<file path="config.mk">
export PLATFORM = asap7
export DESIGN_NAME = gray_decoder_monitor
export DESIGN_NICKNAME = d
export VERILOG_FILES = /design/src/rtl/gray_decoder_monitor.sv
export SDC_FILE = /design/constraint.sdc
export NUM_CORES = 1
export LEC_CHECK = 0
export BUFFER_PORTS_ARGS = -buffer_cell BUFx2_ASAP7_75t_R
export CORE_AREA = 1 1 5.9 6.1
export CORNER = WC
export CTS_CLUSTER_DIAMETER = 40
export CTS_CLUSTER_SIZE = 24
export DETAILED_ROUTE_END_ITERATION = 8
export DIE_AREA = 0 0 6.9 7.1
export HOLD_SLACK_MARGIN = 12.0
export PLACE_DENSITY = 0.75
export SLEW_MARGIN = 25
export SYNTH_ARGS = -nofsm -noshare
export SYNTH_HDL_FRONTEND = slang
export SYNTH_SLANG_ARGS = --single-unit
</file>
<file path="constraint.sdc">
# times in ps, capacitances in fF
create_clock -name clk -period 560 [get_ports clk]
set_input_delay 112 -clock clk [delete_from_list [all_inputs] [get_ports clk]]
set_output_delay 112 -clock clk [all_outputs]
set_load 5 [all_outputs]
</file>
<file path="src/rtl/gray_decoder_monitor.sv">
// Gray sample decoder with one-bit step, direction and wrap monitoring.
// Optional saturating step-error counter: define GRAY_ERR_CNT_EN.
module gray_decoder_monitor #(
  parameter int N     = 4,
  parameter int ERR_W = 8
) (
  input  logic         clk,
  input  logic         srst,
  input  logic [N-1:0] gray_in,
  input  logic         gray_vld,
  output logic [N-1:0] bin_out,
  output logic         bin_vld,
  output logic         step_err,
  output logic         dir_up,
  output logic         wrap
`ifdef GRAY_ERR_CNT_EN
  ,
  output logic [ERR_W-1:0] err_cnt
`endif
);

  typedef enum logic {
    FIRST,
    TRACK
  } state_t;

  state_t       state;
  logic [N-1:0] prev_gray;
  logic [N-1:0] new_bin;
  logic [N-1:0] prev_bin;
  logic [N-1:0] diff;
  logic         zero_step;
  logic         one_step;
  logic         multi_step;
  logic         up_step;
  logic         at_top;
  logic         at_bot;

  function automatic logic [N-1:0] g2b(
    input logic [N-1:0] g
  );
    logic [N-1:0] b;
    b[N-1] = g[N-1];
    for (int i = N - 2; i >= 0; i--) begin
      b[i] = b[i+1] ^ g[i];
    end
    return b;
  endfunction

  assign new_bin  = g2b(gray_in);
  assign prev_bin = g2b(prev_gray);
  assign diff     = gray_in ^ prev_gray;

  // Exactly one bit set <=> nonzero and clearing the lowest set bit leaves zero.
  assign zero_step  = (diff == '0);
  assign one_step   = !zero_step &&
                      ((diff & (diff - N'(1))) == '0);
  assign multi_step = !zero_step && !one_step;

  assign up_step = (new_bin == prev_bin + N'(1));
  assign at_top  = &prev_bin;
  assign at_bot  = ~|prev_bin;

  always_ff @(posedge clk or posedge srst) begin
    if (srst) begin
      state     <= FIRST;
      prev_gray <= '0;
      bin_out   <= '0;
      bin_vld   <= 1'b0;
      step_err  <= 1'b0;
      dir_up    <= 1'b1;
      wrap      <= 1'b0;
    end else begin
      bin_vld <= gray_vld;
      if (gray_vld) begin
        prev_gray <= gray_in;
        bin_out   <= new_bin;
        step_err  <= 1'b0;
        wrap      <= 1'b0;
        unique case (state)
          FIRST: begin
            state <= TRACK;
          end
          TRACK: begin
            if (one_step) begin
              dir_up <= up_step;
              wrap   <= up_step ? at_top : at_bot;
            end else if (multi_step) begin
              step_err <= 1'b1;
            end
          end
          default: begin
            state <= FIRST;
          end
        endcase
      end
    end
  end

`ifdef GRAY_ERR_CNT_EN
  always_ff @(posedge clk or posedge srst) begin
    if (srst) begin
      err_cnt <= '0;
    end else if (gray_vld && state == TRACK &&
                 multi_step && err_cnt != '1) begin
      err_cnt <= err_cnt + ERR_W'(1);
    end
  end
`endif

endmodule

</file>
==> results.cfg, run 1 <==
[synthesis]
yosysMostFrequentCell = INVx1
yosys-top-cells-area = DFFASRHQNx1 37%, NAND2x1 7.9%, XOR2x2 7.9%, OA21x2 5.9%, INVx1 5.7%
synthesis.area_um2 = 12.2
syn_avg_cell_area_um2 = 0.134
synth-async-reset-ratio = 1.00
synth_commonest_cells = 16 x INVx1, 12 x DFFASRHQNx1, 11 x NAND2x1
netlist_instances = 91
synth.distinct_cells = 24
synth_ff_type = DFFASRHQNx1
ys_seq_area_frac = 0.373
ys_ff_latch = 12
yosysTopAreaCellShare = 0.373
yosysTopAreaCell = DFFASRHQNx1
yosys_warnings = 1

[setup_path]
r2r_cells = 6
crit_type = reg2reg
cp.arrival_ps = 523
cp_data_required_time_ps = 615
cp-startpoint = prev_gray[2]
crit_path_max_fanout = 7
ff2ff_setup_slack_ps = 92
cp-end-kind = flip-flop
rr_endpoint = wrap
crit_path_end = wrap
worst_setup_path_start_kind = flip-flop
reg2reg_from = prev_gray[2]

[floorplan]
die_y_um = 7.10
dieArea_um2 = 49.0
fp.coreArea_um2 = 23.6
num_rows = 18
initial_utilization = 0.517
num_io_pins = 15
die_w_um = 6.90

[placed_design]
pre_cts_slack_ps = 95.3
placed_area_um2 = 14.2
port-buffer-count = 14
dp_cells = 146
gp_congestion = 0.485
dpl.hpwl_um = 162

[finish]
fin_nets = 122
syn_to_final_growth_pct = 19.6
diodes = 0
final_util = 0.618
final_cell_count_no_fill = 150
postLayoutCellArea_um2 = 14.6
nFillCells = 134
drive_gt1_frac = 0.325

[cts]
cts_tree = built
clock_path_buffers = 2
path_clk_slew_ps = 35
post-cts-setup-buffers = 0
post_cts_resized = 0
cts_hold_buf = 0
clk_latency_ps = 61
cts-root-buf = BUFx2
htreeDepth = 1
cts_buffers = 3
clock-sinks = 12

[sta]
relSlewSlack = 0.487
max_freq_mhz = 2140
tns_ps = 0
min_period_ps = 468
tightest_slew_ps = 164
setup_viol = 0
whs_ps = 77.0
fin_ws_ps = 92.4
rsz0062_at_grt = false
fin_crit_sh = 0.835
report.final.slew_viol_count = 0
hold_viol = 0
fin_skew_ps = 3.88

[flow_run]
drv_cap = 0

[routing]
postRouteAntennaNets = 0
num_vias = 861
m4_length_um = 18
wirelength_um = 205
drt_iter0_markers = 14
wl_m2_um = 73
remaining_drc_errors = 0
viasPerCell = 5.74
wl_per_cell_um = 1.37
routed-wl-m3_um = 102
drtPass1Iterations = 2

[global_routing]
grt_pass1_wl_um = 334
overflow = 0
grt_pass1_vias = 791
grt_use_total = 0.0540
grt_max_degree = 15

[power_and_ir_drop]
p_per_area_mw_per_mm2 = 4300
leakage_nw = 119
ir_worst_vdd_mv = 2.21
total_power_uw = 62.8

[worst_hold_path]
hold_path.class = in2reg
hp-start = gray_vld

[run_status]
status = complete, no violations
cell families (layout without fill, tap and decap cells):
group / Yosys count / in the layout / synth area share
compound gates: 14 / 14 / 0.124
xor+xnor: 12 / 12 / 0.162
buf+inv: 23 / 35 / 0.108
flops: 12 / 12 / 0.373
other cells: 1 / 12 / 0.00358
simple gates: 29 / 29 / 0.229
final cells by class:
type	instances	area (µm²)	share of cell area
clock buffer	4	0.394	0.0270
tie	12	0.525	0.0360
timing repair buffer	14	1.02	0.0699
inverter	17	0.758	0.0519
tap	36	1.05	0.0719
multi-input combinational	55	6.30	0.432
sequential	12	4.55	0.312
where the power goes:
part           switching [mW]  internal [mW]  total [mW]
clock                 0.00672        0.00895      0.0157
sequential            0.00256         0.0202      0.0228
combinational          0.0131         0.0111      0.0243
worst min path at each step:
stage | endpoint | slack [ps] | depth (start not counted)
after floorplan | step_err | 79 | 1
after global placement | step_err | 83 | 1
after detailed placement | step_err | 84 | 1
after CTS | bin_vld | 75 | 1
after global routing | bin_vld | 75 | 1
final | bin_vld | 77 | 1
registers in the layout (all words and copies together) (netlist names):
register	count
dir_up	1
step_err	1
bin_vld	1
prev_gray	3
wrap	1
state	1
bin_out	4
cells in the final DEF (no fill, tap or decap), drive strengths merged, types with 4 or more instances in the layout:
cell type	count
BUF	18
DFFASRHQN	12
INV	17
NAND2	11
OA21	7
OR3	4
OR4	5
TIEHI	12
XNOR2	5
XOR2	7
critical path: stages (launching register included):
cell         delay, ps
DFFASRHQNx1        139
XOR2x1              61
OR3x1               50
OA211x2             53
OR4x1               70
XNOR2x1             37
AO32x1              50
per-layer routing:
layer	GRT usage	part of all wire
M7	0	0
M6	0	0
M5	0.0281	0.049
M4	0.0175	0.088
M3	0.109	0.50
M2	0.110	0.36
(Power assumes the default switching activity.)
==> inputs of run 2 (changes only) <==
--- a/config.mk
+++ b/config.mk
@@ -5,6 +5,7 @@
 export SDC_FILE = /design/constraint.sdc
 export NUM_CORES = 1
 export LEC_CHECK = 0
+export ABC_AREA = 1
 export BUFFER_PORTS_ARGS = -buffer_cell BUFx2_ASAP7_75t_R
 export CORE_AREA = 1 1 5.9 6.1
 export CORNER = WC
@@ -13,7 +14,7 @@
 export DETAILED_ROUTE_END_ITERATION = 8
 export DIE_AREA = 0 0 6.9 7.1
 export HOLD_SLACK_MARGIN = 12.0
-export PLACE_DENSITY = 0.75
+export PLACE_DENSITY = 0.77
 export SLEW_MARGIN = 25
 export SYNTH_ARGS = -nofsm -noshare
 export SYNTH_HDL_FRONTEND = slang
==> constraint.sdc (replaced) <==
# times in ps, capacitances in fF
create_clock -name clk -period 460 [get_ports clk]
set_input_delay 92 -clock clk [delete_from_list [all_inputs] [get_ports clk]]
set_output_delay 92 -clock clk [all_outputs]
set_load 5 [all_outputs]
==> results.cfg, run 2 <==
[sta]
min_period_ps = 379
whs_ps = 54.0
tns_ps = 0
hold_viol = 0
relSlewSlack = 0.500
max_freq_mhz = 2640
setup_viol = 0
rsz0062_at_grt = false
fin_crit_sh = 0.825
fin_skew_ps = 5.40
report.final.slew_viol_count = 0
tightest_slew_ps = 160

[global_routing]
overflow = 0
grt_max_degree = 15
use_m4 = 0.0234
grt_pass1_vias = 799
grt_use_total = 0.0555
gr-usage-m3 = 0.115
top_usage_layer = M3
m2_usage = 0.102
grt_pass1_wl_um = 338

[synthesis]
synth_commonest_cells = 14 x NAND2x1, 13 x NOR2x1, 12 x DFFASRHQNx1
netlist_instances = 94
ys_ff_latch = 12
synth.distinct_cells = 21
yosysTopAreaCellShare = 0.363
ys_seq_area_frac = 0.363
syn_avg_cell_area_um2 = 0.133
yosysMostFrequentCell = NAND2x1
yosys_warnings = 1
synthesis.area_um2 = 12.5
yosysTopAreaCell = DFFASRHQNx1
synth_ff_type = DFFASRHQNx1
yosys-top-cells-area = DFFASRHQNx1 36%, NAND2x1 9.8%, NOR2x1 9.1%, XNOR2x2 6.4%, AO21x1 5.6%
synth-async-reset-ratio = 1.00

[finish]
mostFrequentLayoutCells = 18 x BUFx2, 14 x NAND2x1, 13 x NOR2x1
fin_nets = 129
largest-register = bin_out
drive_gt1_frac = 0.306
reg_top3 = bin_out: 4 flops, prev_gray: 3 flops
diodes = 0
largest_reg_flops = 4
final_common_cell = BUFx2
syn_to_final_growth_pct = 22.4

[setup_path]
worst_setup_path_start_kind = flip-flop
crit_slowest_cell = DFFASRHQNx1
crit_chain = XNOR2x2 -> NOR2x1 -> NAND2x1 -> AND2x4 -> NOR2x1 -> NAND2x1 -> OA21x2
crit_path_max_fanout = 4
cpPeakStageDelay_ps = 125
crit_type = reg2reg
cp.arrival_ps = 418
cp-end-kind = flip-flop
cp_data_required_time_ps = 499

[cts]
clk_latency_ps = 62
post_cts_resized = 0
clock_path_buffers = 2
post-cts-setup-buffers = 0
cts_buffers = 3
htreeDepth = 1
cts_hold_buf = 0
path_clk_slew_ps = 37
cts-root-buf = BUFx2
cts_tree = built
clock-sinks = 12

[floorplan]
fp.coreArea_um2 = 23.6
num_rows = 18
num_io_pins = 15
die_w_um = 6.90
die_y_um = 7.10
dieArea_um2 = 49.0
initial_utilization = 0.530

[run_status]
status = complete, no violations

[routing]
drtPass1Iterations = 4
wl_per_cell_um = 1.19
postRouteAntennaNets = 0
remaining_drc_errors = 0
num_vias = 785
drt_iter0_markers = 42
viasPerCell = 5.00
wirelength_um = 187

[power_and_ir_drop]
p_sw_frac = 0.381
combPwrFrac = 0.419
leakage_nw = 128
p_per_area_mw_per_mm2 = 5040
pwr-share-seq = 0.333
switching_power_uw = 29.4
clkPwrFrac = 0.249
ir_worst_vdd_mv = 2.21
intPower_uw = 47.7

[placed_design]
gp_congestion = 0.462
port-buffer-count = 14
dpl.hpwl_um = 159

[worst_hold_path]
hold_path.class = in2reg

[flow_run]
drv_cap = 0
## run 2: changes by cell type after synthesis, moves of 5 or more
| cell | before | now |
|---|---|---|
| AO21x1 | 1 | 8 |
| OA21x2 | 7 | 1 |
| NOR2x1 | 2 | 13 |
| INVx1 | 16 | 11 |
| OR4x1 | 5 | 0 |
| AOI21x1 | 0 | 6 |
## run 2: metrics by stage
| stage | power (mW) | setup slack (ps) | std cells | area, µm² | utilization |
|---|---|---|---|---|---|
| detailed placement | 0.0588 | 77.1 | 153 | 14.9 | 0.632 |
| global route | 0.0802 | 73.8 | 157 | 15.3 | 0.649 |
| global placement | 0.0584 | 80.1 | 153 | 14.9 | 0.632 |
| finish | 0.0772 | 80.7 | 157 | 15.3 | 0.649 |
| CTS | 0.0779 | 81.2 | 157 | 15.3 | 0.649 |
| floorplan | 0.0533 | 95.9 | 105 | 13.0 | - |
## run 2: final timing paths
kind	start	endpoint	slack, ps	cells after the start
max	bin_out[3]	dir_up	81	7
max reg2reg	bin_out[3]	dir_up	81	7
min	gray_vld	bin_vld	54	1
min reg2reg	state	state	87	1
min in group asynchronous	srst	wrap	62	2
max in group asynchronous	srst	dir_up	319	2
## run 2: worst max-delay path, delay by kind of cell, from the launching register on
kind | cells | cell delay [ps]
simple gates | 5 | 130
flops | 1 | 125
xor+xnor | 1 | 68
compound gates | 1 | 32
## run 2: cells by family after synthesis
family                    share of synthesized area
and+or+nand+nor                               0.268
AOI/OAI and AO/OA                             0.175
buffers and inverters                        0.0745
DFF                                           0.363
xor gates and xnor gates                      0.116
other                                       0.00349
## run 2: power groups by stage
stage / combinational (mW) / sequential (mW) / clock, mW
after global placement: 0.0322 / 0.0262 / 0
final: 0.0323 / 0.0257 / 0.0192
after floorplan: 0.0274 / 0.0259 / 0
after global routing: 0.0341 / 0.0259 / 0.0202
after CTS: 0.0326 / 0.0257 / 0.0196
after detailed placement: 0.0325 / 0.0262 / 0
## run 2: routing by layer
layer	part of all wire	routed length, µm
M2	0.36	67
M3	0.51	96
M4	0.070	13
M5	0.048	9
M6	0	0
M7	0	0
## run 2: layout make-up
cell class,instances,area [µm²]
clock buffer,4,0.394
inverter,15,0.714
timing repair buffer,15,1.09
fill,126,8.30
tie,12,0.525
tap,36,1.05
sequential,12,4.55
multi-input combinational,63,7.00
